## config.mk

```make
export PLATFORM = ihp-sg13g2
export DESIGN_NAME = fetch_unit
export DESIGN_NICKNAME = d
export VERILOG_FILES = /design/src/rtl/fetch_unit.sv
export SDC_FILE = /design/constraint.sdc
export NUM_CORES = 1
export LEC_CHECK = 0
export BUFFER_PORTS_ARGS = -buffer_cell sg13g2_buf_2
export CAP_MARGIN = 20
export CORE_MARGIN = 20
export CORE_UTILIZATION = 50
export CTS_CLUSTER_SIZE = 4
export DETAILED_ROUTE_END_ITERATION = 12
export PLACE_DENSITY_LB_ADDON = 0.05
export SLEW_MARGIN = 20
export SYNTH_ARGS = -nofsm -noshare
export SYNTH_HDL_FRONTEND = slang
export SYNTH_SLANG_ARGS = --single-unit
export TNS_END_PERCENT = 1
```

## constraint.sdc

```tcl
create_clock -name clk -period 1.3 [get_ports clk]
set_input_delay 0.325 -clock clk [delete_from_list [all_inputs] [get_ports clk]]
set_output_delay 0.325 -clock clk [all_outputs]
set_load 0.005 [all_outputs]
```

## src/rtl/fetch_unit.sv

```systemverilog
// Instruction-fetch front end: owns the PC, issues ROM reads, absorbs the one-cycle
// ROM latency and buffers fetched words in a 2-entry FIFO toward decode.
module fetch_unit #(
  parameter logic [31:0] RESET_PC = 32'h0000_0000,
  parameter logic [31:0] PC_LIMIT = 32'd1024
) (
  input  logic        clk,
  input  logic        reset,
  input  logic        redirect_valid,
  input  logic [31:0] redirect_pc,
  input  logic [31:0] rom_memout,
  output logic [31:0] rom_addr,
  output logic        rom_en,
  output logic        instr_valid,
  input  logic        instr_ready,
  output logic [31:0] instr,
  output logic [31:0] instr_pc,
  output logic        halted,
  output logic        misalign_err
);

  localparam int unsigned XLEN  = 32;
  localparam int unsigned DEPTH = 2;

  typedef enum logic {
    ST_RUN  = 1'b0,
    ST_HALT = 1'b1
  } state_e;

  state_e            state_q, state_d;
  logic [XLEN-1:0]   pc_q, pc_d;
  logic              inflight_q, inflight_d;
  logic [XLEN-1:0]   inflight_pc_q, inflight_pc_d;
  logic [1:0]        occ_q, occ_d;
  logic              wr_ptr_q, wr_ptr_d;
  logic              rd_ptr_q, rd_ptr_d;
  logic              misalign_q, misalign_d;
  logic [XLEN-1:0]   mem_instr_q [DEPTH];
  logic [XLEN-1:0]   mem_pc_q    [DEPTH];

  logic              pop_c;
  logic              push_c;
  logic              room_c;
  logic              issue_c;
  logic [XLEN-1:0]   pc_plus4_c;
  logic [2:0]        pending_c;

  assign instr_valid  = (occ_q != 2'd0);
  assign instr        = mem_instr_q[rd_ptr_q];
  assign instr_pc     = mem_pc_q[rd_ptr_q];
  assign rom_addr     = pc_q;
  assign halted       = (state_q == ST_HALT);
  assign misalign_err = misalign_q;

  // Outstanding slots after this cycle's pop; a new issue needs one free
  assign pop_c      = instr_valid & instr_ready;
  assign pending_c  = 3'({1'b0, occ_q}) + 3'({2'b0, inflight_q}) - 3'({2'b0, pop_c});
  assign room_c     = (pending_c < 3'd2);
  assign issue_c    = (state_q == ST_RUN) & ~redirect_valid & room_c;
  assign rom_en     = issue_c & ~reset;
  assign push_c     = inflight_q & ~redirect_valid;
  assign pc_plus4_c = pc_q + 32'd4;

  // Next-state: redirect dominates issue, capture and pop bookkeeping
  always_comb begin
    state_d       = state_q;
    pc_d          = pc_q;
    inflight_d    = inflight_q;
    inflight_pc_d = inflight_pc_q;
    occ_d         = occ_q;
    wr_ptr_d      = wr_ptr_q;
    rd_ptr_d      = rd_ptr_q;
    misalign_d    = misalign_q;

    if (redirect_valid) begin
      pc_d       = redirect_pc;
      inflight_d = 1'b0;
      occ_d      = 2'd0;
      wr_ptr_d   = 1'b0;
      rd_ptr_d   = 1'b0;
      if (redirect_pc[1:0] != 2'b00) begin
        state_d    = ST_HALT;
        misalign_d = 1'b1;
      end else if (redirect_pc < PC_LIMIT) begin
        state_d = ST_RUN;
      end else begin
        state_d = ST_HALT;
      end
    end else begin
      if (pop_c) begin
        rd_ptr_d = ~rd_ptr_q;
      end
      if (push_c) begin
        wr_ptr_d = ~wr_ptr_q;
      end
      occ_d = occ_q + 2'(push_c) - 2'(pop_c);
      if (issue_c) begin
        pc_d          = pc_plus4_c;
        inflight_d    = 1'b1;
        inflight_pc_d = pc_q;
        if (pc_plus4_c == PC_LIMIT) begin
          state_d = ST_HALT;
        end
      end else begin
        inflight_d = 1'b0;
      end
    end
  end

  // State registers
  always_ff @(posedge clk) begin
    if (reset) begin
      state_q       <= ST_RUN;
      pc_q          <= RESET_PC;
      inflight_q    <= 1'b0;
      inflight_pc_q <= '0;
      occ_q         <= 2'd0;
      wr_ptr_q      <= 1'b0;
      rd_ptr_q      <= 1'b0;
      misalign_q    <= 1'b0;
    end else begin
      state_q       <= state_d;
      pc_q          <= pc_d;
      inflight_q    <= inflight_d;
      inflight_pc_q <= inflight_pc_d;
      occ_q         <= occ_d;
      wr_ptr_q      <= wr_ptr_d;
      rd_ptr_q      <= rd_ptr_d;
      misalign_q    <= misalign_d;
    end
  end

  // FIFO storage; cleared on reset so the head reads zero
  always_ff @(posedge clk) begin
    if (reset) begin
      for (int i = 0; i < DEPTH; i++) begin
        mem_instr_q[i] <= '0;
        mem_pc_q[i]    <= '0;
      end
    end else if (push_c) begin
      mem_instr_q[wr_ptr_q] <= rom_memout;
      mem_pc_q[wr_ptr_q]    <= inflight_pc_q;
    end
  end

endmodule

```

==> flow_summary.ini, run 1 <==
[run_status]
status = complete, but fails checks
violations = fanout limit, setup timing

[route]
drc = 0
postRouteAntennaNets = 0
drtPass1Iterations = 5
vias = 8433
vias_per_cell = 5.42
routed-wl-metal3_mm = 18.0
wl_per_cell_um = 24.6
first_iter_violations = 363
metal2Wirelength_mm = 19.8
wirelength_mm = 38.3
wl_metal4_um = 595

[cts]
clock-root-buffer = buf_8
clk_latency_ns = 0.38
clock_path_buffers = 3
cts_max_level = 5
cts_tree = done
clock_sinks = 200
numCtsBuffers = 49
cts.reportedPaths.clkPinSlew_ns = 0.03

[synthesis]
ys_warn_count = 1
synthTopCellsByArea = dfrbpq_1, mux2_1, nand2_1
netlist_instances = 1046
synth_compound_area_frac = 0.140
avgSynthCellArea_sq_um = 17.2
yosysSeqAreaShare = 0.545
synth_xor_area_frac = 0.00485
synth_comb_area_leader = simple AND/OR/NAND/NOR gates
ys_ff_latch = 200
synthFlopType = dfrbpq_1
synthMuxAreaShare = 0.0708
ys_types = 33
synth.largest_area_cell = dfrbpq_1
yosys.area_share.simple = 0.161
syn_area_sq_um = 18000
synth_top_area_frac = 0.545

[final_layout]
areaGrowthSynthToFinish_pct = 31.5
layout_common_cells = tiehi, buf_2, dfrbpq_1
layoutNonFillerInstCount = 1555
nets = 1617
drive_gt1_frac = 0.211
nFillCells = 1693
antenna_cells = 0

[grt]
grt-ovfl-total = 0
grt_start_max_net_pins = 17
grt_pass1_vias = 8886
grt_usage = 0.0954
grt_pass1_wl_mm = 58.6
grt_antenna_before_repair = 0

[timing]
setup_tns_ns = -5.28
finalSetupViolCount = 77
period_share = 1.16
drv_fanout = 1
worstMarginPinSlew_ns = 0.197
grt_setup_unrepaired = yes
hold_ws_ns = 0.112
setup_slack_ns = -0.213
timing.final.crit_period_ns = 1.51
maxSlewViolCount = 0
clock_skew_ns = 0.0159
hold_viol_final = 0
max_freq_mhz = 661
slew_headroom = 0.922

[floorplan]
die-area_sq_um = 52700
die_h_um = 230
start_util = 0.513
coreArea_sq_um = 35000
die_w_um = 230
tapCellCount = 0
ios = 168
rows = 49

[power_and_ir_drop]
p_per_area_nw_per_um2 = 633
peakVddDrop_mv = 9.18
power.total_mw = 14.9
leakagePower_nw = 869

[critical_path]
path_cells = o21ai_1 > a21o_1 > nand2_2 > buf_8 > nor2_2 > buf_2
end_kind = primary output
critPathTopFamily = compound AO/OA/AOI/OAI gates
start_kind = flip-flop
critPathMaxStageDelay_ns = 0.19
slowest_stage = dfrbpq_2
cp_max_fo = 3
critPathKind = flip-flop to primary output
cp_data_required_time_ns = 0.98
path_buf_inv = 2
cp.arrival_ns = 1.19

[placed_design]
pre_cts_slack_ns = -0.0974
io_buffer_count = 167
place_congestion = 0.548
dp.cells = 1491
dp_hpwl_mm = 30.1

[flow_run]
cap_violations = 0

[min_path]
hold_class = input pin to flip-flop
[flip-flops by register name, summed over array words and instances (netlist names), named ones only]
signal	flops
rd_ptr_q	1
rom_addr	32
inflight_pc_q	32
occ_q	2
wr_ptr_q	1
halted	1
inflight_q	1
misalign_err	1
mem_instr_q	64
mem_pc_q	64
[cells by family (layout without fill, tap and decap cells)]
kind of cell              after synthesis  after routing
and+or+nand+nor                       340            340
AOI/OAI and AO/OA                     252            252
DFF                                   200            200
buffers and inverters                 177            487
muxes                                  70             70
xor gates and xnor gates                6              6
other                                   1            200
[cell usage after synthesis (14+ instances only)]
master and number:
nor3_1 16, mux2_1 69, a22oi_1 79, inv_1 75
buf_1 71, nand2_1 152, nor4_1 18, nor2_1 27
dfrbpq_1 200, o21ai_1 90, nand3_1 14, nand2b_1 69
a21oi_1 66, buf_2 16
[cell type report]
type,count,area (sq um),area share
flip-flops and latches,200,9810,0.415
clock buffers,49,1500,0.0637
repair buffers,355,3580,0.151
inverters,75,408,0.0173
multi-input cells,668,6840,0.289
clock inverters,8,43.5,0.00184
tie cells,200,1450,0.0614
[worst reg2reg max path: stages (launching register included)]
cell	delay (ns)
dfrbpq_2	0.19
o21ai_1	0.13
a21o_1	0.16
buf_1	0.07
buf_1	0.06
buf_2	0.08
and2_2	0.13
buf_8	0.10
nand3_1	0.11
mux2_1	0.17
a21oi_2	0.05
[per-layer routing]
layer | vias to the layer above | share of wire | track usage
Metal1 | 4542 | - | -
Metal2 | 3763 | 0.52 | 0.227
Metal5 | - | 0.00016 | 0
Metal4 | 2 | 0.016 | 0.0000837
Metal3 | 126 | 0.47 | 0.161
[final timing paths]
check	cells past startpoint	slack, ns	start	to
worst max-delay path	6	-0.21	occ_q[0]$_SDFF_PP0_	rom_en
worst min-delay path	3	0.11	rom_memout[4]	mem_instr_q[1][4]$_SDFFCE_PN0P_
worst max register to register	10	-0.06	occ_q[0]$_SDFF_PP0_	rom_addr[25]$_SDFFE_PP0P_
worst min register to register	2	0.29	inflight_pc_q[15]$_SDFFE_PP0P_	mem_pc_q[1][15]$_SDFFCE_PN0P_
[through the flow]
stage / util / cell area (sq um)
6_report: 0.675 / 23600
5_1_grt: 0.675 / 23600
4_1_cts: 0.669 / 23500
3_5_place_dp: 0.622 / 21800
3_3_place_gp: 0.622 / 21800
2_1_floorplan: - / 19400
[timing repair]
action | CTS | global route
hold buffers | 0 | 0
endpoints found under the hold margin | 0 | 0
setup endpoints to repair | 69 | 138
setup buffers | 4 | 3
pin swaps | 3 | 8
resized for setup | 19 | 36
[power breakdown]
group	switching (mW)	internal, mW
sequential	0.0578	8.49
combinational	0.460	0.372
clock	1.90	3.67
Note: power is estimated with default switching activity, not from simulation.
==> inputs of run 2 (changes only) <==
Settings changed: CTS_BUF_LIST set to sg13g2_buf_2.
==> flow_summary.ini, run 2 (synthesis results as in run 1) <==
[critical_path]
critPathKind = flip-flop to primary output
end_kind = primary output
cp_max_fo = 3
cp.arrival_ns = 1.26
cp_data_required_time_ns = 0.98
start_kind = flip-flop

[route]
first_iter_violations = 365
metal2Wirelength_mm = 20.0
postRouteAntennaNets = 0
wl_metal4_um = 732
vias_per_cell = 5.40
vias = 8599
wl_per_cell_um = 24.4
wirelength_mm = 38.8
routed-wl-metal3_mm = 18.1
drtPass1Iterations = 5
drc = 0

[grt]
grt_pass1_wl_mm = 58.3
grt_use_metal4 = 0.000335
grt_start_max_net_pins = 17
use_metal3 = 0.162
grtUsagemetal2 = 0.222
grt_antenna_before_repair = 0
grt_most_used_layer = Metal2
grt_usage = 0.0946
grt-ovfl-total = 0
grt_pass1_vias = 8903

[placed_design]
io_buffer_count = 167
placed_area_sq_um = 21800
dp_hpwl_mm = 30.1
pre_cts_slack_ns = -0.0974
place_congestion = 0.548

[cts]
clock_sinks = 200
clk_latency_ns = 0.46
cts_tree = done
cts.reportedPaths.clkPinSlew_ns = 0.08
clock_path_buffers = 3
numCtsBuffers = 49
clock-root-buffer = buf_2
cts_max_level = 5

[timing]
period_share = 1.22
hold_viol_final = 0
grt_setup_unrepaired = yes
setup_slack_ns = -0.283
slew_headroom = 0.919
hold_ws_ns = 0.0923
worstMarginPinSlew_ns = 0.202
max_freq_mhz = 632
finalSetupViolCount = 81
clock_skew_ns = 0.0254
maxSlewViolCount = 0
timing.final.crit_period_ns = 1.58
drv_fanout = 1
setup_tns_ns = -11.36

[final_layout]
fin_area_sq_um = 23500
nFillCells = 1738
antenna_cells = 0
areaGrowthSynthToFinish_pct = 30.9
nets = 1653
layout_common_cells = buf_2, tiehi, dfrbpq_1
drive_gt1_frac = 0.233
multi_input_area_sq_um = 6830
ff_latch_area_sq_um = 9830
top_regs = mem_instr_q: 64 flops, mem_pc_q: 64 flops
final_common_cell = buf_2

[floorplan]
start_util = 0.513
die_h_um = 230
tapCellCount = 0
coreArea_sq_um = 35000
ios = 168
die-area_sq_um = 52700
rows = 49
die_w_um = 230

[flow_run]
cap_violations = 0

[power_and_ir_drop]
p_per_area_nw_per_um2 = 493
power.total_mw = 11.6
leakagePower_nw = 858
peakVddDrop_mv = 8.27

[min_path]
hold_class = input pin to flip-flop

[run_status]
violations = fanout limit, setup timing
status = complete, but fails checks
run 2: cell types whose count changed in the layout (fill, tap and decap cells not counted), sizes merged:
cell,change
dlygate4sd3,+36
run 2: report_power, final:
group	internal [mW]	switching (mW)	total [mW]
clock network	0.769	1.41	2.18
registers	8.39	0.0632	8.46
logic	0.488	0.474	0.962
total	9.65	1.95	11.6
run 2: worst max-delay path, cell delays in order, from the launching register on:
cell and delay (ns):
dfrbpq_2 0.21, o21ai_1 0.12, a21o_1 0.15, nand2_2 0.09, buf_8 0.10, nor2_2 0.05, buf_2 0.08
run 2: cell type report:
cell class	instances	area share
Clock inverter	8	0.00185
Sequential cell	200	0.418
Multi-Input combinational cell	668	0.291
Timing Repair Buffer	391	0.192
Clock buffer	49	0.0189
Tie cell	200	0.0617
Inverter	75	0.0174
run 2: per-stage QoR:
stage,instances,utilization
3_3_place_gp,1491,0.622
3_5_place_dp,1491,0.622
4_1_cts,1552,0.640
5_1_grt,1591,0.672
6_report,1591,0.672
2_1_floorplan,1245,-
run 2: metal layers:
layer	part of all wire	vias up
Metal1	-	4606
Metal2	0.51	3872
Metal3	0.47	121
Metal4	0.019	0
Metal5	0	-
run 2: repair_timing:
action	in CTS	in global routing
gates resized for setup	32	99
pin swaps	4	13
endpoints found under the setup margin	80	149
endpoints found under the hold margin	0	59
hold buffers	0	36
setup buffers	4	3
run 2: final timing paths:
check                                                     from                             to  slack, ns  cells after the start
worst max-delay path                       occ_q[0]$_SDFF_PP0_                         rom_en      -0.28                      6
worst min-delay path                           redirect_pc[25]      rom_addr[25]$_SDFFE_PP0P_       0.09                      3
worst max register to register             occ_q[0]$_SDFF_PP0_      rom_addr[25]$_SDFFE_PP0P_      -0.06                     10
worst min register to register  inflight_pc_q[21]$_SDFFE_PP0P_  mem_pc_q[1][21]$_SDFFCE_PN0P_       0.29                      2
==> inputs of run 3 (changes only) <==
Settings changed: CELL_PAD_IN_SITES_DETAIL_PLACEMENT set to 0, CELL_PAD_IN_SITES_GLOBAL_PLACEMENT set to 1, CORE_UTILIZATION 50 to 47.
Clock period 1.3 ns to 1.7 ns, I/O delays scaled along.
==> flow_summary.ini, run 3 (synthesis results as in run 1) <==
[timing]
maxSlewViolCount = 0
hold_ws_ns = 0.132
hold_viol_final = 0
clock_skew_ns = 0.0189
max_freq_mhz = 604
worstMarginPinSlew_ns = 0.320
grt_setup_unrepaired = yes
period_share = 0.973
timing.final.crit_period_ns = 1.65
slew_headroom = 0.872
finalSetupViolCount = 0
drv_fanout = 1

[route]
first_iter_violations = 307
wl_metal4_um = 697
drtPass1Iterations = 4
metal2Wirelength_mm = 18.8
wl_per_cell_um = 24.9
postRouteAntennaNets = 0
top_layer = Metal5
drc = 0
vias = 8248
vias_per_cell = 5.43
wirelength_mm = 37.8
routed-wl-metal3_mm = 18.4

[cts]
cts_max_level = 5
ctsHoldBuffers = 0
clk_latency_ns = 0.45
clock_sinks = 200
cts_tree = done
clock_path_buffers = 3
clock-root-buffer = buf_2
cts.reportedPaths.clkPinSlew_ns = 0.08
numCtsBuffers = 49

[run_status]
violations = fanout limit
status = complete, but fails checks

[final_layout]
final_common_cell = buf_2
areaGrowthSynthToFinish_pct = 21.2
top_regs = mem_instr_q: 64 flops, mem_pc_q: 64 flops
nFillCells = 2128
layout_common_cells = buf_2, tiehi, dfrbpq_1
drive_gt1_frac = 0.174
layoutNonFillerInstCount = 1518
nets = 1580
antenna_cells = 0

[floorplan]
ios = 168
rows = 51
tapCellCount = 0
die-area_sq_um = 55500
start_util = 0.477
die_w_um = 236
coreArea_sq_um = 37700
die_h_um = 236

[critical_path]
cp_data_required_time_ns = 1.27
critPathTopFamily = compound AO/OA/AOI/OAI gates
critPathMaxStageDelay_ns = 0.22
crit_start = inflight_q$_SDFF_PP0_
cp_max_fo = 5
critPathCapture = rom_en
rr_startpoint = rom_addr[4]$_SDFFE_PP0P_
path_cells = o21ai_1 > a21o_1 > nand2_2 > nor2_2 > buf_2
crit_cells = 5
rr_worst_depth = 7
slowest_stage = dfrbpq_2
end_kind = primary output
r2r-end = rom_addr[27]$_SDFFE_PP0P_
path_buf_inv = 1
critPathKind = flip-flop to primary output
cp.arrival_ns = 1.23
r2r_slack_ns = 0.16
start_kind = flip-flop

[min_path]
hold_class = input pin to flip-flop

[power_and_ir_drop]
leakagePower_nw = 1070
comb_power_share = 0.064
peakVddDrop_mv = 10.1
p_sw_mw = 1.46
netSwitchingFraction = 0.168
p_per_area_nw_per_um2 = 399
sequentialPowerShare = 0.744
internal_power_mw = 7.23
clock_power_share = 0.192

[grt]
grt_pass1_wl_mm = 58.9
grt_start_max_net_pins = 17
grt_antenna_before_repair = 0
grt_pass1_vias = 8969
grt_usage = 0.0903
grt-ovfl-total = 0

[flow_run]
cap_violations = 0

[placed_design]
dp_hpwl_mm = 29.6
dp.cells = 1455
io_buffer_count = 167
place_congestion = 0.539
[run 3: cell count changes in the layout (fill, tap and decap cells not counted), moves of 5 or more]
cell,change
buf_1,+35
buf_2,-15
buf_4,-23
buf_8,-32
dfrbpq_1,+17
dfrbpq_2,-17
dlygate4sd3_1,-36
nor2_1,+5
nor2_2,-5
[run 3: what timing repair did]
action	in CTS	in global routing
pin swaps	1	3
setup endpoints to repair	51	46
setup buffers	1	5
hold endpoints to repair	0	0
resized for setup	17	14
[run 3: final cells by class]
type / count / area, sq um / share of cell area
multi-input combinational: 668 / 6770 / 0.311
tie: 200 / 1450 / 0.0667
inverter: 75 / 408 / 0.0187
sequential: 200 / 9800 / 0.450
timing repair buffer: 318 / 2860 / 0.131
clock inverter: 8 / 43.5 / 0.00200
clock buffer: 49 / 445 / 0.0204
[run 3: power groups by stage]
stage,combinational (mW),sequential [mW],clock [mW]
floorplan,0.343,6.58,0
global placement,0.542,6.60,0
detailed placement,0.545,6.60,0
CTS,0.549,6.46,1.72
global route,0.622,6.45,1.91
finish,0.556,6.46,1.67
[run 3: routing by layer]
layer / track usage / up-vias
Metal5: 0 / -
Metal4: 0.00103 / 4
Metal3: 0.158 / 128
Metal2: 0.207 / 3663
Metal1: - / 4453
[run 3: worst min path at each step]
stage / from / to / slack, ns / cells past startpoint
global placement: inflight_pc_q[24]$_SDFFE_PP0P_ / mem_pc_q[1][24]$_SDFFCE_PN0P_ / 0.29 / 2
global route: rom_memout[31] / mem_instr_q[0][31]$_SDFFCE_PN0P_ / 0.06 / 3
CTS: rom_memout[31] / mem_instr_q[1][31]$_SDFFCE_PN0P_ / 0.1 / 3
floorplan: inflight_pc_q[31]$_SDFFE_PP0P_ / mem_pc_q[1][31]$_SDFFCE_PN0P_ / 0.27 / 2
detailed placement: inflight_pc_q[27]$_SDFFE_PP0P_ / mem_pc_q[1][27]$_SDFFCE_PN0P_ / 0.29 / 2
finish: rom_memout[31] / mem_instr_q[1][31]$_SDFFCE_PN0P_ / 0.13 / 3
[run 3: worst reg2reg max path: cells and delay by family (launching register included)]
family	cells	stage delay, ns
simple gates	4	0.74
compound gates	1	0.05
buf+inv	1	0.15
flops	1	0.28
mux	1	0.19
[run 3: per-stage QoR]
step / util / area, sq um / setup WS [ns] / TNS (ns) / power, mW
after CTS: 0.575 / 21600 / -0.00857 / -0.0738 / 8.73
final: 0.578 / 21800 / 0.0451 / 0 / 8.69
after floorplan: - / 19400 / 0.204 / 0 / 6.92
after detailed placement: 0.560 / 21100 / 0.102 / 0 / 7.15
after global routing: 0.578 / 21800 / -0.0969 / -0.283 / 8.99
after global placement: 0.560 / 21100 / 0.117 / 0 / 7.14
